$ cat config.mk
export PLATFORM = asap7
export DESIGN_NAME = temp_avg_filter
export DESIGN_NICKNAME = d
export VERILOG_FILES = /design/src/rtl/temp_filt_pkg.sv /design/src/rtl/temp_filt_ring.sv /design/src/rtl/temp_avg_filter.sv
export SDC_FILE = /design/constraint.sdc
export NUM_CORES = 1
export LEC_CHECK = 0
export BUFFER_PORTS_ARGS = -buffer_cell BUFx2_ASAP7_75t_R
export CORE_AREA = 1.5 1.5 11.6 21.8
export CORNER = TC
export CTS_BUF_LIST = BUFx8_ASAP7_75t_R
export DETAILED_ROUTE_END_ITERATION = 8
export DIE_AREA = 0 0 13.1 23.3
export MAX_ROUTING_LAYER = M5
export PLACE_DENSITY_LB_ADDON = 0.15
export SLEW_MARGIN = 10
export SYNTH_ARGS = -nofsm -noshare
export SYNTH_HDL_FRONTEND = slang
export SYNTH_SLANG_ARGS = --single-unit
$ cat constraint.sdc
# times in ps, capacitances in fF
create_clock -name clk -period 1570 [get_ports clk]
set_clock_uncertainty 20 [all_clocks]
set_input_delay 314 -clock clk [delete_from_list [all_inputs] [get_ports clk]]
set_output_delay 314 -clock clk [all_outputs]
set_load 2 [all_outputs]
$ cat src/rtl/temp_filt_pkg.sv
// Shared state encoding and sizing helpers for the temperature moving-average filter.
// Used by temp_avg_filter and temp_filt_ring.
package temp_filt_pkg;

  localparam int STATE_W = 2;

  localparam logic [STATE_W-1:0] ST_EMPTY   = 2'd0;
  localparam logic [STATE_W-1:0] ST_PRELOAD = 2'd1;
  localparam logic [STATE_W-1:0] ST_RUN     = 2'd2;

  // Running sum holds DEPTH full-scale samples without overflow.
  function automatic int sum_width(input int data_w, input int log2_depth);
    return data_w + log2_depth;
  endfunction

  // Half an LSB of the averaged result, giving round-half-up on the shift.
  function automatic int round_offset(input int log2_depth);
    return 1 << (log2_depth - 1);
  endfunction

endpackage

$ cat src/rtl/temp_filt_ring.sv
// Circular sample buffer for the moving-average window: DEPTH x DATA_W registers,
// wrapping write pointer, and the oldest entry (the one about to be overwritten) on a read port.
module temp_filt_ring
  import temp_filt_pkg::*;
#(
  parameter int DATA_W     = 12,
  parameter int LOG2_DEPTH = 3
) (
  input  logic                  clk,
  input  logic                  rst,
  input  logic                  ptr_clr_i,
  input  logic                  wr_en_i,
  input  logic [DATA_W-1:0]     wr_data_i,
  output logic [LOG2_DEPTH-1:0] wptr_o,
  output logic [DATA_W-1:0]     oldest_o
);

  localparam int DEPTH = 1 << LOG2_DEPTH;

  logic [DATA_W-1:0]     mem_q [DEPTH];
  logic [LOG2_DEPTH-1:0] wptr_q;
  logic [LOG2_DEPTH-1:0] wptr_d;

  // Power-of-two depth, so the natural pointer rollover is the modulo wrap.
  always_comb begin
    wptr_d = wptr_q;
    if (ptr_clr_i) begin
      wptr_d = '0;
    end else if (wr_en_i) begin
      wptr_d = wptr_q + LOG2_DEPTH'(1);
    end
  end

  always_ff @(posedge clk) begin
    if (rst) begin
      wptr_q <= '0;
    end else begin
      wptr_q <= wptr_d;
    end
  end

  always_ff @(posedge clk) begin
    if (wr_en_i && !ptr_clr_i) begin
      mem_q[wptr_q] <= wr_data_i;
    end
  end

  assign wptr_o   = wptr_q;
  assign oldest_o = mem_q[wptr_q];

endmodule

$ cat src/rtl/temp_avg_filter.sv
// Moving-average filter on raw XADC temperature codes; one rounded average per accepted sample.
// Optional input spike clamping is enabled by defining TEMP_FILT_SPIKE_REJECT_EN.
//
// state   | meaning
// EMPTY   | no history; next accepted sample seeds the window
// PRELOAD | copying the seed sample into the remaining entries, input stalled
// RUN     | window full; each accepted sample updates the average
module temp_avg_filter
  import temp_filt_pkg::*;
#(
  parameter int DATA_W     = 12,
  parameter int LOG2_DEPTH = 3,
  parameter int SPIKE_THR  = 64
) (
  input  logic              clk,
  input  logic              rst,
  input  logic [DATA_W-1:0] sample_i,
  input  logic              sample_valid_i,
  output logic              sample_ready_o,
  input  logic              flush_i,
  output logic [DATA_W-1:0] avg_o,
  output logic              avg_valid_o,
  output logic              primed_o,
  output logic              spike_o
);

  localparam int SUM_W = sum_width(DATA_W, LOG2_DEPTH);
  localparam logic [SUM_W:0] RND_OFS = (SUM_W+1)'(round_offset(LOG2_DEPTH));

  logic [STATE_W-1:0]    state_q, state_d;
  logic [SUM_W-1:0]      sum_q, sum_d;
  logic [DATA_W-1:0]     avg_q, avg_d;
  logic                  avg_vld_q, avg_vld_d;
  logic [DATA_W-1:0]     hold_q, hold_d;
  logic                  spike_d;

  logic                  accept;
  logic                  wr_en;
  logic [DATA_W-1:0]     wr_data;
  logic [LOG2_DEPTH-1:0] wptr;
  logic [DATA_W-1:0]     oldest;

  logic [DATA_W-1:0]     x_eff;
  logic                  spike_hit;
  logic [SUM_W:0]        sum_calc;
  logic [SUM_W-1:0]      sum_nxt;
  logic [SUM_W:0]        rnd_calc;
  logic [DATA_W-1:0]     avg_rnd;

  temp_filt_ring #(
    .DATA_W     (DATA_W),
    .LOG2_DEPTH (LOG2_DEPTH)
  ) u_ring (
    .clk       (clk),
    .rst       (rst),
    .ptr_clr_i (flush_i),
    .wr_en_i   (wr_en),
    .wr_data_i (wr_data),
    .wptr_o    (wptr),
    .oldest_o  (oldest)
  );

  assign sample_ready_o = (state_q != ST_PRELOAD);
  assign primed_o       = (state_q == ST_RUN);
  assign accept         = sample_valid_i && sample_ready_o;

`ifdef TEMP_FILT_SPIKE_REJECT_EN
  localparam logic [DATA_W+1:0] THR_X = (DATA_W+2)'(SPIKE_THR);
  localparam logic [DATA_W+1:0] MAX_X = (DATA_W+2)'((1 << DATA_W) - 1);

  logic [DATA_W+1:0] avg_x, smp_x, hi_lim, lo_lim;
  logic              spike_q;
  logic              unused_clamp;

  // Limits are computed two bits wider so avg_o +/- SPIKE_THR cannot wrap before saturation.
  always_comb begin
    avg_x     = {2'b00, avg_q};
    smp_x     = {2'b00, sample_i};
    hi_lim    = avg_x + THR_X;
    lo_lim    = avg_x - THR_X;
    x_eff     = sample_i;
    spike_hit = 1'b0;
    if (smp_x > hi_lim) begin
      spike_hit = 1'b1;
      x_eff     = (hi_lim > MAX_X) ? '1 : hi_lim[DATA_W-1:0];
    end else if ((smp_x + THR_X) < avg_x) begin
      spike_hit = 1'b1;
      x_eff     = (avg_x > THR_X) ? lo_lim[DATA_W-1:0] : '0;
    end
  end

  always_ff @(posedge clk) begin
    if (rst) begin
      spike_q <= 1'b0;
    end else begin
      spike_q <= spike_d;
    end
  end

  assign spike_o      = spike_q;
  assign unused_clamp = ^{hi_lim[DATA_W+1:DATA_W], lo_lim[DATA_W+1:DATA_W]};
`else
  logic unused_spike;

  assign x_eff        = sample_i;
  assign spike_hit    = 1'b0;
  assign spike_o      = 1'b0;
  assign unused_spike = ^{spike_d, SPIKE_THR};
`endif

  // Oldest entry never exceeds the sum, so the subtraction cannot go negative.
  assign sum_calc = {1'b0, sum_q} + (SUM_W+1)'(x_eff) - (SUM_W+1)'(oldest);
  assign sum_nxt  = sum_calc[SUM_W-1:0];
  assign rnd_calc = {1'b0, sum_nxt} + RND_OFS;
  assign avg_rnd  = rnd_calc[SUM_W-1:LOG2_DEPTH];

  logic unused_arith;
  assign unused_arith = ^{sum_calc[SUM_W], rnd_calc[SUM_W], rnd_calc[LOG2_DEPTH-1:0]};

  always_comb begin
    state_d   = state_q;
    sum_d     = sum_q;
    avg_d     = avg_q;
    avg_vld_d = 1'b0;
    hold_d    = hold_q;
    spike_d   = 1'b0;
    wr_en     = 1'b0;
    wr_data   = hold_q;

    if (flush_i) begin
      state_d = ST_EMPTY;
      sum_d   = '0;
    end else begin
      case (state_q)
        ST_EMPTY: begin
          if (accept) begin
            wr_en   = 1'b1;
            wr_data = sample_i;
            sum_d   = {sample_i, {LOG2_DEPTH{1'b0}}};
            hold_d  = sample_i;
            state_d = ST_PRELOAD;
          end
        end
        ST_PRELOAD: begin
          // Write pointer doubles as the preload counter; it wraps to 0 on the last entry.
          wr_en = 1'b1;
          if (&wptr) begin
            avg_d     = hold_q;
            avg_vld_d = 1'b1;
            state_d   = ST_RUN;
          end
        end
        ST_RUN: begin
          if (accept) begin
            wr_en     = 1'b1;
            wr_data   = x_eff;
            sum_d     = sum_nxt;
            avg_d     = avg_rnd;
            avg_vld_d = 1'b1;
            spike_d   = spike_hit;
          end
        end
        default: begin
          state_d = ST_EMPTY;
          sum_d   = '0;
        end
      endcase
    end
  end

  always_ff @(posedge clk) begin
    if (rst) begin
      state_q   <= ST_EMPTY;
      sum_q     <= '0;
      avg_q     <= '0;
      avg_vld_q <= 1'b0;
      hold_q    <= '0;
    end else begin
      state_q   <= state_d;
      sum_q     <= sum_d;
      avg_q     <= avg_d;
      avg_vld_q <= avg_vld_d;
      hold_q    <= hold_d;
    end
  end

  assign avg_o       = avg_q;
  assign avg_valid_o = avg_vld_q;

endmodule

==> Word-level counts from Yosys, hierarchy flattened <==
Memories as Yosys holds them, arrays and structs flattened. A register that Yosys moved wholly into a read port is not among the register bits.
Index checks and enable logic that the tools add are counted.
{ "totals": {"word_cells": 53, "input_bits": 16, "regBits": 45, "ram_bits": 96, "output_inout_bits": 16, "mem_count": 1} }
{ "mem_list": {"columns": ["name", "depth", "word_bits", "read_ports", "rd_ports_with_merged_regs", "wr", "line", "source"], "rows": [
  ["u_ring.mem_q", 8, 12, 1, 1, 1, "temp_filt_ring.sv:20", "logic [DATA_W-1:0] mem_q [DEPTH];"]
]} }
{ "op_classes": {"bitwise_logic": 3, "add_sub_neg": 4, "mux": 21, "n_reduce_logical": 12, "eq_ne": 6} }
{ "ops": {"columns": ["cell", "count"], "rows": [
  ["2-to-1 mux 12 bit", 5],
  ["case mux 15 bit (3 select lines)", 1],
  ["2-to-1 mux 15 bit", 2],
  ["case mux 12 bit (2 select lines)", 1],
  ["adder 15 x 12 -> 15 bit", 1],
  ["adder 15 x 3 -> 15 bit, second input constant", 1],
  ["subtractor 15 x 12 -> 15 bit", 1],
  ["AND reduction 3 bit", 3],
  ["2-to-1 mux 3 bit", 2],
  ["case mux 2 bit (3 select lines)", 1],
  ["2-to-1 mux 1 bit", 5],
  ["2-to-1 mux 2 bit", 2],
  ["inequality test 2 x 1 -> 1 bit, second input constant", 2],
  ["inequality test 2 bit, second input constant", 2],
  ["case mux 1 bit (2 select lines)", 2],
  ["AND reduction 4 bit", 1],
  ["OR reduction 2 bit", 2],
  ["adder 3 x 1 -> 3 bit, second input constant", 1],
  ["NOT 1 bit", 3],
  ["== test 2 x 1 -> 1 bit, second input constant", 1],
  ["== test 2 bit, second input constant", 1],
  ["logical AND 1 bit", 2],
  ["logical NOT 2 bit", 1],
  ["AND reduction 2 bit", 1],
  ["2 further kinds", 2]
]} }

==> Depth between registers and ports, before layout <==
Gate-level depths: netlist of the first run.
{ "logic_depth": {"ltp_word": 8, "depth_mapped": 23, "mapped_depth_nobuf": 21} }

==> Hierarchy <==
From an unflattened synthesis of the first run, not the netlist that was laid out.
{ "hier_totals": {"cells_unflattened": 940, "area_unflattened_um2": 119.920} }
{ "modules_own_cells": {"columns": ["mod", "seq_area_each_um2", "area_per_inst_um2", "cells_per_inst", "instances"], "rows": [
  ["temp_filt_ring", 29.743, 68.293, 517, 1],
  ["temp_avg_filter", 12.247, 51.628, 423, 1]
]} }

==> Worst setup path after synthesis of the first run <==
No wires, ideal clock.
{ "synth_timing": {"path_type": "input port to flip-flop", "startpoint": "in sample_i[1]", "endpoint": "reg avg_q[11] (netlist: avg_o[11])", "slack_ps": 680.7, "required_time_ps": 1529.9, "path_stages": 14, "t_arrival_ps": 849.2, "setup_time_ps": 20.1, "cell_sequence": "INVx1 > FAx1 > FAx1 > INVx1 > AO21x1 > AO221x1 > OA211x2 > OA21x2 > AOI211x1 > OR2x2 > FAx1 > AND5x1 > AO211x2 > AND3x2"} }
{ "synth_between": {"elab_chain_cells": 5} }
{ "synth_lines": {"columns": ["item", "line", "source"], "rows": [
  ["start: declaration", "temp_avg_filter.sv:17", "input logic [DATA_W-1:0] sample_i,"],
  ["adder 15 x 12 -> 15 bit", "temp_avg_filter.sv:112", "assign sum_calc = {1'b0, sum_q} + (SUM_W+1)'(x_eff) - (SUM_W+1)'(oldest);"],
  ["subtractor 15 x 12 -> 15 bit", "temp_avg_filter.sv:112", null],
  ["adder 15 x 3 -> 15 bit", "temp_avg_filter.sv:114", "assign rnd_calc = {1'b0, sum_nxt} + RND_OFS;"],
  ["2-to-1 mux 12 bit", "temp_avg_filter.sv:154", "if (accept) begin"],
  ["case mux 12 bit (2 select lines)", "temp_avg_filter.sv:134", "case (state_q)"],
  ["end signal: assignment", "temp_avg_filter.sv:181", "avg_q <= avg_d;"],
  ["end: declaration", "temp_avg_filter.sv:32", "logic [DATA_W-1:0] avg_q, avg_d;"]
]} }
No other way between the ends. The select of a mux whose other input is x is not followed.
A chain may end at the register's enable or synchronous reset.

==> results of run 1 <==
[area by class of cell]
cell class | instances | area (µm²)
Sequential cell | 144 | 42.0
Clock buffer | 18 | 3.15
Fill cell | 1148 | 74.9
Tie cell | 1 | 0.0437
Timing Repair Buffer | 32 | 2.36
Multi-Input combinational cell | 654 | 68.8
Clock inverter | 14 | 1.11
Inverter | 93 | 4.07
Tap cell | 148 | 4.32
[final timing paths]
| path | start | to | depth (start not counted) |
|---|---|---|---|
| max | register | avg_o[11]$_SDFFE_PP0P_ | 18 |
| max reg2reg | register | avg_o[11]$_SDFFE_PP0P_ | 18 |
| min reg2reg | avg_o[2]$_SDFFE_PP0P_ | avg_o[2]$_SDFFE_PP0P_ | 1 |
| min | avg_o[2]$_SDFFE_PP0P_ | avg_o[2]$_SDFFE_PP0P_ | 1 |
[critical path, stage by stage (launching register included)]
cell and delay (ps):
DFFHQNx1 51, BUFx3 55, INVx1 117, OA211x2 84, OR3x1 31, OA21x2 20, FAx1 90, FAx1 53
INVx1 15, AO21x1 27, AO221x1 37, OA211x2 40, OA21x2 26, AOI211x1 25, OR2x2 31, FAx1 119
AND5x1 67, AO211x2 30, AND3x2 27
[per-layer routing]
layer  vias up  GRT usage, %
M7           -             -
M6           0             -
M5           0          3.92
M4          69          1.82
M3         317          26.1
M2        4575          18.5
M1        3168             -
[power by group through the flow]
| stage | logic [mW] | registers [mW] | clock network [mW] |
|---|---|---|---|
| 5_1_grt | 0.131 | 0.127 | 0.0906 |
| 6_report | 0.127 | 0.127 | 0.0871 |
| 3_5_place_dp | 0.125 | 0.131 | 0 |
| 4_1_cts | 0.126 | 0.127 | 0.0872 |
| 2_1_floorplan | 0.113 | 0.130 | 0 |
| 3_3_place_gp | 0.125 | 0.131 | 0 |
[cell usage in the layout (no fill, tap or decap), types with 23 or more instances in the layout]
cell type	instances
DFFHQNx1	143
NOR2x1	26
OA21x2	131
AO21x1	45
OR3x1	41
INVx1	93
OA211x2	63
NAND2x1	163
BUFx2	30
OR2x2	23
AND2x2	27
[flip-flops by register name (all words and copies together) (netlist names), named ones only]
name and flops:
u_ring.mem_q 96, sum_q 15, u_ring.wptr_o 3, avg_o 12, avg_valid_o 1, state_q 2, hold_q 12
[cells by family (layout without fill, tap and decap cells)]
logic type / after synthesis / count (layout)
other: 1 / 1
adders and majority gates: 20 / 20
buffers and inverters: 158 / 157
AOI/OAI and AO/OA: 293 / 293
DFF: 144 / 144
xor gates and xnor gates: 31 / 31
and+or+nand+nor: 310 / 310
[metrics by stage]
step           utilization (%)  worst slack, ps  hold slack (ps)  cell area (µm²)
6_report                  62.7              568             39.4              126
4_1_cts                   62.7              578             39.9              126
3_3_place_gp              60.6              594             38.6              122
2_1_floorplan                -              681             36.4              120
3_5_place_dp              60.6              580             38.9              122
5_1_grt                   62.7              534             41.6              126
==> metrics.md, run 1 <==
| Metric | Value |
|---|---|
| Crit path max fanout | 47 |
| Leakage | 114 nW |
| GRT overflow | 0 |
| Headroom to the max-slew limit | 23.2% |
| Final min period | 1002 ps |
| Synth Area per Inst | 0.125 µm² |
| First-pass GRT wire length | 3960 µm |
| Max-slew violations | 0 |
| Arrival time at the worst endpoint | 1034 ps |
| Drt total wl | 2600 µm |
| Max Clock Freq | 998 MHz |
| Hold-fix buffers at CTS | 0 |
| Initial DRC count | 125 |
| XOR/XNOR Fraction of Synth Area | 4.15% |
| GP Congestion | 0.625 |
| Setup_tns | 0 ps |
| Post-CTS Setup Inserts | 0 |
| Tot GR Track Use | 13.8% |
| Startpoint Class | register |
| Net Sw Power | 0.114 mW |
| Setup violators final | 0 |
| Antenna cells | 0 |
| Die width | 13.1 µm |
| Post-synthesis instance area | 120 µm² |
| DR WL M3 | 1560 µm |
| Final period utilization | 63.8% |
| Placed Cells | 1072 |
| Highest routed metal layer | M5 |
| Yosys top cell by area | DFFHQNx1 |
| Clk root buf | BUFx8 |
| Synth cell count leaders | NAND2x1 (163), DFFHQNx1 (144), OA21x2 (131) |
| Setup slack, reg-to-reg | 568 ps |
| M2 WL | 810 µm |
| Crit. End Element | register |
| Pin count of the biggest net entering global routing | 65 |
| RSZ-0062 raised after global routing | no |
| Wire per inst | 2.35 µm |
| Clk sinks | 144 |
| Die Span Y | 23.3 µm |
| Seq/Total Area, Yosys | 35.1% |
| FP Rows | 74 |
| Top FF cell, synth | DFFHQNx1 |
| CTS tree | built |
| Vias | 8129 |
| Total CTS buffers | 17 |
| Htree depth | 4 |
| Post-synthesis compound-gate area fraction | 27.4% |
| Final ANT Viol Nets | 0 |
| Peak supply drop | 0.00107 V |
| Worst-Skew Late Latency | 66 ps |
| Status | complete, no violations |
| Vias per cell | 7.36 |
| Share of layout cells above drive strength 1 | 37.8% |
| Top cells by area, synth | DFFHQNx1 (35%), NAND2x1 (12%), OA21x2 (11%), OA211x2 (6.1%), BUFx2 (3.8%) |
| Combinational power share | 37.2% |
| Ys async rst share | 0% |
| Final HPWL DP | 1930 µm |
| Fin. Hold Viols | 0 |
| Slew of the pin with the lowest slew margin | 246 ps |
| Tot Pwr | 0.341 mW |
| Synth top area share | 35.1% |
| Post-route insts no fill | 1104 |
| Critical Path RT | 1602 ps |
| Initial Utilization | 59.6% |
| Die area | 305 µm² |
| Max cap viols | 0 |
| Pwr/cell area | 2710 mW/mm² |
| Top Ports | 32 |
| Synth Register Bits | 144 |
| Post-synthesis cell type count | 38 |
| Pre-antenna DRT Iters | 4 |
| DR WL M4 | 116 µm |
| Hold crit path type | reg -> reg |
| Synth warn | 1 |
| DRC Markers | 0 |
| Area share of fa/ha/maj cells after synthesis | 2.98% |
| Clk buf depth | 2 |
| Cells after Synth | 957 |
| Int Power | 0.227 mW |
| Net Sw Frac | 33.5% |
| Reg power frac | 37.2% |
| Final net count | 972 |
| Core Area | 201 µm² |
| Vias in the first global route | 7423 |
| Layout Area Growth over Synthesis | 5.12% |
| Synthesized net count | 986 |
| Clock share of power | 25.5% |
| Reg clk slew, reported paths | 18 ps |
| PortBufs | 30 |
| Simple-Gate Fraction of Synth Area | 22.9% |
| Count leader, synth | NAND2x1 |
| CTS resizes | 0 |
| Crit path kind | reg -> reg |
| Largest family of logic cells by synthesized area | compound AO/OA/AOI/OAI gates |
Power figures use the tool's default switching activity.
==> inputs of run 2 (changes only) <==
ABC_AREA = 1   (was default)
CORE_AREA = 1.5 1.5 12 22.5   (was 1.5 1.5 11.6 21.8)
DIE_AREA = 0 0 13.5 24   (was 0 0 13.1 23.3)
clock period = 920 ps   (was 1570 ps; I/O delays follow)
==> metrics.md, run 2 <==
| Metric | Value |
|---|---|
| Final net count | 1067 (+9.8%) |
| Min-delay src | u_ring.mem_q[3][9]$_DFFE_PP_ |
| Biggest register | u_ring.mem_q |
| Total CTS buffers | 17 (unchanged) |
| Startpoint Class | register |
| Synthesized net count | 1089 (+10%) |
| Post-route cell area | 129 µm² (+2.9%) |
| Final min period | 827 ps (-175 ps) |
| WHS Path Cells | 1 (unchanged) |
| M2 WL | 877 µm (+8.3%) |
| Largest register FFs | 96 (unchanged) |
| Layout Area Growth over Synthesis | 4.66% |
| Final period utilization | 89.9% (+26 points) |
| Clk buf depth | 2 (unchanged) |
| DR WL M4 | 126 µm (+8.6%) |
| Vias per cell | 6.89 (-6.4%) |
| Fill cell count | 1255 (+9.3%) |
| CTS resizes | 0 (unchanged) |
| Post-route insts no fill | 1205 (+9.1%) |
| Crit path kind | reg -> reg |
| Worst-Skew Late Latency | 67 ps (about the same) |
| CP top delay family | adder cells |
| Top FF cell, synth | DFFHQNx1 |
| Top Ports | 32 (unchanged) |
| Synth Register Bits | 144 (unchanged) |
| Setup_tns | 0 ps (unchanged) |
| Post-synthesis instance area | 124 µm² (+3.4%) |
| R2r endpoint | avg_o[11]$_SDFFE_PP0P_ |
| First-pass GRT wire length | 4170 µm (+5.3%) |
| Ys async rst share | 0% (unchanged) |
| Count leader, synth | AO21x1 |
| GP Congestion | 0.613 (-1.9%) |
| DRC Markers | 0 (unchanged) |
| Slew of the pin with the lowest slew margin | 249 ps (+3.23 ps) |
| Fin. Hold Viols | 0 (unchanged) |
| Worst path slowest cell | FAx1 |
| Hold Worst Slack | 30.7 ps (-8.68 ps) |
| Area post-placement | 125 µm² (+3.0%) |
| Placed Cells | 1173 (+9.4%) |
| Tot GR Track Use | 13.7% (-0.11 points) |
| Top Registers | u_ring.mem_q: 96 flops, sum_q: 15 flops |
| Crit path max fanout | 49 (+4.3%) |
| Clk root buf | BUFx8 |
| Pin count of the biggest net entering global routing | 50 (-23%) |
| Final HPWL DP | 2070 µm (+7.0%) |
| Vias in the first global route | 7758 (+4.5%) |
| Vias | 8303 (+2.1%) |
| Worst stage delay on the critical path | 114 ps (-5 ps) |
| Synth warn | 1 (unchanged) |
| Wire per inst | 2.29 µm (-2.8%) |
| FP Rows | 77 (+4.1%) |
| Initial DRC count | 117 (-6.4%) |
| Worst-path cell chain | INVx5 > AO21x1 > AO21x1 > AO21x1 > NAND2x1 > FAx1 > FAx1 > INVx1 > AO221x1 > AND4x1 > NOR2x1 > OAI21x1 > AO21x1 > INVx1 > FAx1 > INVx1 > NOR2x1 > INVx1 > NOR2x1 > AOI21x1 > AOI21x1 |
| PortBufs | 30 (unchanged) |
| DR WL M3 | 1680 µm (+7.8%) |
| Die Span Y | 24 µm (+3.0%) |
| Arrival time at the worst endpoint | 865 ps (-169 ps) |
| Peak supply drop | 0.00240 V (+120%) |
| Synth top area share | 33.9% (-1.1 points) |
| Setup violators final | 0 (unchanged) |
| Leakage | 114 nW (+0.22%) |
| GRT overflow | 0 (unchanged) |
| Worst R2R Path Depth | 21 (+3) |
| Synth cell count leaders | AO21x1 (180), INVx1 (147), DFFHQNx1 (144) |
| Share of layout cells above drive strength 1 | 23.5% (-14 points) |
| RSZ-0062 raised after global routing | no |
| WHS Endpoint | u_ring.mem_q[3][9]$_DFFE_PP_ |
| Cells after Synth | 1060 (+11%) |
| Reg clk slew, reported paths | 17 ps (about the same) |
| Hold crit path type | reg -> reg |
| Post-CTS Setup Inserts | 0 (unchanged) |
| Highest routed metal layer | M5 |
| Max Clock Freq | 1210 MHz (+21%) |
| Top cells by area, synth | DFFHQNx1 (34%), AO21x1 (13%), NAND2x1 (8.6%), OA21x2 (8.6%), AOI21x1 (6.6%) |
| Final ANT Viol Nets | 0 (unchanged) |
| Buf+Inv Stages, Crit Path | 5 (+2) |
| Final Core Density | 59.4% (-3.2 points) |
| Htree depth | 4 (unchanged) |
| Headroom to the max-slew limit | 22.2% (-1.0 points) |
| Yosys top cell by area | DFFHQNx1 |
| Core Area | 218 µm² (+8.5%) |
| Status | complete, no violations |
| Max cap viols | 0 (unchanged) |
| Setup slack, reg-to-reg | 93 ps (-475 ps) |
| Drt total wl | 2760 µm (+6.1%) |
| Max-slew violations | 0 (unchanged) |
| Pre-antenna DRT Iters | 4 (unchanged) |
| Pwr/cell area | 4250 mW/mm² (+57%) |
| Die width | 13.5 µm (+3.1%) |
| Antenna cells | 0 (unchanged) |
| Synth Area per Inst | 0.117 µm² (-6.7%) |
| Die area | 324 µm² (+6.1%) |
| Hold-fix buffers at CTS | 0 (unchanged) |
| Seq/Total Area, Yosys | 33.9% (-1.1 points) |
| Commonest non-fill, non-tap cell in the layout | AO21x1 |
| CTS tree | built |
| Crit. End Element | register |
| Initial Utilization | 56.8% (-2.8 points) |
| Clk sinks | 144 (unchanged) |
| Critical Path RT | 958 ps (-644 ps) |
| Post-synthesis cell type count | 34 (-11%) |
| Most frequent cells in the layout | AO21x1 (180), INVx1 (148), DFFHQNx1 (143), NAND2x1 (122), OA21x2 (104) |
[run 2: cell types whose count changed in the layout (fill, tap and decap cells not counted), moves of 16 or more]
cell and change:
AO21x1 +135, AOI21x1 +65, OA211x2 -62, INVx1 +55, NAND2x1 -41, OA21x2 -27, OR2x2 -20, OAI21x1 +18
NOR2x1 +16, OR3x1 -16
[run 2: per-stage QoR]
| step | worst slack, ps | power [mW] |
|---|---|---|
| 6_report | 92.8 | 0.551 |
| 5_1_grt | 65.7 | 0.565 |
| 4_1_cts | 105 | 0.551 |
| 3_5_place_dp | 111 | 0.410 |
| 3_3_place_gp | 122 | 0.410 |
| 2_1_floorplan | 202 | 0.388 |
[run 2: worst max path at each step]
| stage | from | end | cells after the start |
|---|---|---|---|
| final | register | avg_o[11]$_SDFFE_PP0P_ | 21 |
| after detailed placement | register | avg_o[11]$_SDFFE_PP0P_ | 21 |
| after global placement | register | avg_o[11]$_SDFFE_PP0P_ | 21 |
| after CTS | register | avg_o[11]$_SDFFE_PP0P_ | 21 |
| after floorplan | register | avg_o[11]$_SDFFE_PP0P_ | 24 |
| after global routing | register | avg_o[11]$_SDFFE_PP0P_ | 21 |
[run 2: final cells by class]
cell class,instances,area (µm²),share of cell area [%]
inverters,151,6.72,5.19
repair buffers,34,2.54,1.96
multi-input cells,689,69.3,53.6
well taps,154,4.49,3.47
tie cells,1,0.0437,0.0338
clock buffers,17,2.97,2.30
clock inverters,15,1.36,1.05
flip-flops and latches,144,42.0,32.4
[run 2: cells by family (layout without fill, tap and decap cells)]
group	count (synthesis)	in the layout	share of synthesized area [%]
simple gates	256	256	18.8
flops	144	144	33.9
compound gates	395	395	31.9
fa+ha+maj	14	14	2.25
other cells	1	1	0.0354
xor+xnor	24	24	3.11
buf+inv	226	217	9.97
[run 2: power breakdown]
part           total, mW  leakage [nW]  switching [mW]  internal, mW
combinational      0.190          77.3           0.107        0.0835
clock              0.145          5.30          0.0764        0.0690
sequential         0.215          31.9         0.00881         0.206
total              0.551           114           0.192         0.358
[run 2: per-layer routing]
layer,global-route usage [%],vias to the layer above
M7,-,-
M6,-,0
M5,3.12,0
M4,2.02,41
M3,26.2,275
M2,18.6,4642
M1,-,3345
==> inputs of run 3 (changes only) <==
BUFFER_PORTS_ARGS = default   (was -buffer_cell BUFx2_ASAP7_75t_R)
CAP_MARGIN = 20   (was default)
CORE_AREA = 1.5 1.5 11.9 22.3   (was 1.5 1.5 12 22.5)
DIE_AREA = 0 0 13.4 23.8   (was 0 0 13.5 24)
DONT_BUFFER_PORTS = 1   (was default)
==> metrics.md, run 3 (synthesized netlist as in run 2, its figures left out) <==
| Metric | Value |
|---|---|
| Headroom to the max-slew limit | 24.4% (+2.3 points) |
| Worst-path cell chain | BUFx3 > AO21x1 > AO21x1 > AO21x1 > NAND2x1 > FAx1 > FAx1 > INVx1 > AO221x1 > AND4x1 > NOR2x1 > OAI21x1 > AO21x1 > INVx1 > FAx1 > INVx1 > NOR2x1 > INVx1 > NOR2x1 > AOI21x1 > AOI21x1 |
| Initial Utilization | 58.1% (+1.3 points) |
| Clk root buf | BUFx8 |
| Reg power frac | 39.5% (+0.5 points) |
| Net Sw Power | 0.183 mW (-4.6%) |
| Clk sinks | 144 (unchanged) |
| CP top delay family | adder cells |
| Vias per cell | 6.95 (+0.80%) |
| Initial DRC count | 86 (-26%) |
| Worst-Skew Late Latency | 66 ps (about the same) |
| Post-CTS Setup Inserts | 0 (unchanged) |
| GRT overflow | 0 (unchanged) |
| Vias | 8126 (-2.1%) |
| Critical Path RT | 959 ps (+2 ps) |
| Max-slew violations | 0 (unchanged) |
| Largest register FFs | 96 (unchanged) |
| PortBufs | 0 (-100%) |
| GP Congestion | 0.587 (-4.2%) |
| First-pass GRT wire length | 4180 µm (about the same) |
| Max cap viols | 0 (unchanged) |
| Crit path max fanout | 51 (+4.1%) |
| CTS tree | built |
| Reg clk slew, reported paths | 16 ps (about the same) |
| Peak supply drop | 0.00213 V (-11%) |
| Max Clock Freq | 1280 MHz (+6.1%) |
| Final min period | 779 ps (-47.9 ps) |
| Pre-antenna DRT Iters | 4 (unchanged) |
| Arrival time at the worst endpoint | 819 ps (-46 ps) |
| Clock share of power | 26.8% (+0.4 points) |
| Status | complete, no violations |
| Share of layout cells above drive strength 1 | 21.0% (-2.5 points) |
| Combinational power share | 33.8% (-0.8 points) |
| Layout Area Growth over Synthesis | 2.62% |
| DRC Markers | 0 (unchanged) |
| RSZ-0062 raised after global routing | no |
| Startpoint Class | register |
| Int Power | 0.363 mW (+1.2%) |
| Tot GR Track Use | 14.0% (+0.28 points) |
| Core Area | 213 µm² (-2.3%) |
| Multi-input gate area | 69.3 µm² (unchanged) |
| Die Span Y | 23.8 µm (-0.83%) |
| Pin count of the biggest net entering global routing | 52 (+4.0%) |
| Commonest non-fill, non-tap cell in the layout | AO21x1 |
| Crit path kind | reg -> reg |
| Die width | 13.4 µm (-0.74%) |
| Die area | 319 µm² (-1.6%) |
| Post-route insts no fill | 1170 (-2.9%) |
| Net Sw Frac | 33.5% (-1.3 points) |
| Final HPWL DP | 2090 µm (+1.2%) |
| Vias in the first global route | 7894 (+1.8%) |
| Worst path slowest cell | FAx1 |
| Setup violators final | 0 (unchanged) |
| Hold-fix buffers at CTS | 0 (unchanged) |
| Final ANT Viol Nets | 0 (unchanged) |
| Most frequent cells in the layout | AO21x1 (180), INVx1 (148), DFFHQNx1 (143), NAND2x1 (122), OA21x2 (104) |
| Final net count | 1036 (-2.9%) |
| Setup_tns | 0 ps (unchanged) |
| Fill cell count | 1249 (-0.48%) |
| CTS resizes | 0 (unchanged) |
| Top Registers | u_ring.mem_q: 96 flops, sum_q: 15 flops |
| Total CTS buffers | 17 (unchanged) |
| Slew of the pin with the lowest slew margin | 242 ps (-7.34 ps) |
| Wire per inst | 2.34 µm (+2.4%) |
| Worst stage delay on the critical path | 114 ps (about the same) |
| Biggest register | u_ring.mem_q |
| Fin. Hold Viols | 0 (unchanged) |
| Register area | 42.0 µm² (unchanged) |
| Pwr/cell area | 4300 mW/mm² (+1.2%) |
| Crit. End Element | register |
| Final period utilization | 84.7% (-5.2 points) |
| Placed Cells | 1140 (-2.8%) |
| Buf+Inv Stages, Crit Path | 5 (unchanged) |
| Leakage | 111 nW (-2.7%) |
| Antenna cells | 0 (unchanged) |
| Clk buf depth | 2 (unchanged) |
| Hold crit path type | reg -> reg |
| FP Rows | 76 (-1.3%) |
| Drt total wl | 2740 µm (-0.62%) |
| Htree depth | 4 (unchanged) |
| Top Ports | 32 (unchanged) |
## run 3: through the flow
step / setup WS, ps / instance area [µm²] / power (mW) / hold WS, ps / utilization (%)
after floorplan: 202 / 124 / 0.388 / 29.3 / -
after global placement: 154 / 123 / 0.405 / 30.6 / 57.7
after detailed placement: 150 / 123 / 0.406 / 31.0 / 57.7
after CTS: 146 / 127 / 0.547 / 31.1 / 59.7
after global routing: 110 / 127 / 0.561 / 32.2 / 59.7
final: 141 / 127 / 0.546 / 31.4 / 59.7
## run 3: worst paths after layout
kind | startpoint | endpoint | slack [ps] | depth (start not counted)
min | u_ring.mem_q[3][5]$_DFFE_PP_ | u_ring.mem_q[3][5]$_DFFE_PP_ | 31 | 1
max | register | avg_o[11]$_SDFFE_PP0P_ | 141 | 21
min reg2reg | u_ring.mem_q[3][5]$_DFFE_PP_ | u_ring.mem_q[3][5]$_DFFE_PP_ | 31 | 1
max reg2reg | register | avg_o[11]$_SDFFE_PP0P_ | 141 | 21
## run 3: per-layer routing
layer | share of wire [%] | wire length [µm] | global-route usage (%) | up-vias
M1 | - | - | - | 3282
M2 | 30 | 813 | 16.7 | 4528
M3 | 61 | 1670 | 27.5 | 265
M4 | 5.1 | 141 | 2.80 | 51
M5 | 4.2 | 114 | 4.07 | 0
M6 | 0 | 0 | - | 0
M7 | 0 | 0 | - | -
## run 3: cell type report
| cell class | instances | area share, % |
|---|---|---|
| tie | 1 | 0.0345 |
| clock buffer | 19 | 2.62 |
| multi-input combinational | 689 | 54.6 |
| inverter | 151 | 5.29 |
| clock inverter | 11 | 0.643 |
| timing repair buffer | 3 | 0.207 |
| sequential | 144 | 33.1 |
| tap | 152 | 3.49 |
## run 3: power by group through the flow
stage          clock, mW  combinational, mW  sequential, mW
2_1_floorplan          0              0.169           0.220
3_5_place_dp           0              0.184           0.222
4_1_cts            0.147              0.184           0.216
3_3_place_gp           0              0.183           0.222
6_report           0.146              0.184           0.215
5_1_grt            0.153              0.192           0.216
## run 3: worst register-to-register path: stages, from the launching register on
cell	delay, ps
DFFHQNx2	69
BUFx3	66
AO21x1	44
AO21x1	22
AO21x1	22
NAND2x1	18
FAx1	114
FAx1	48
INVx1	22
AO221x1	38
AND4x1	21
NOR2x1	17
OAI21x1	18
AO21x1	25
INVx1	12
FAx1	70
INVx1	39
NOR2x1	25
INVx1	20
NOR2x1	16
AOI21x1	15
AOI21x1	11
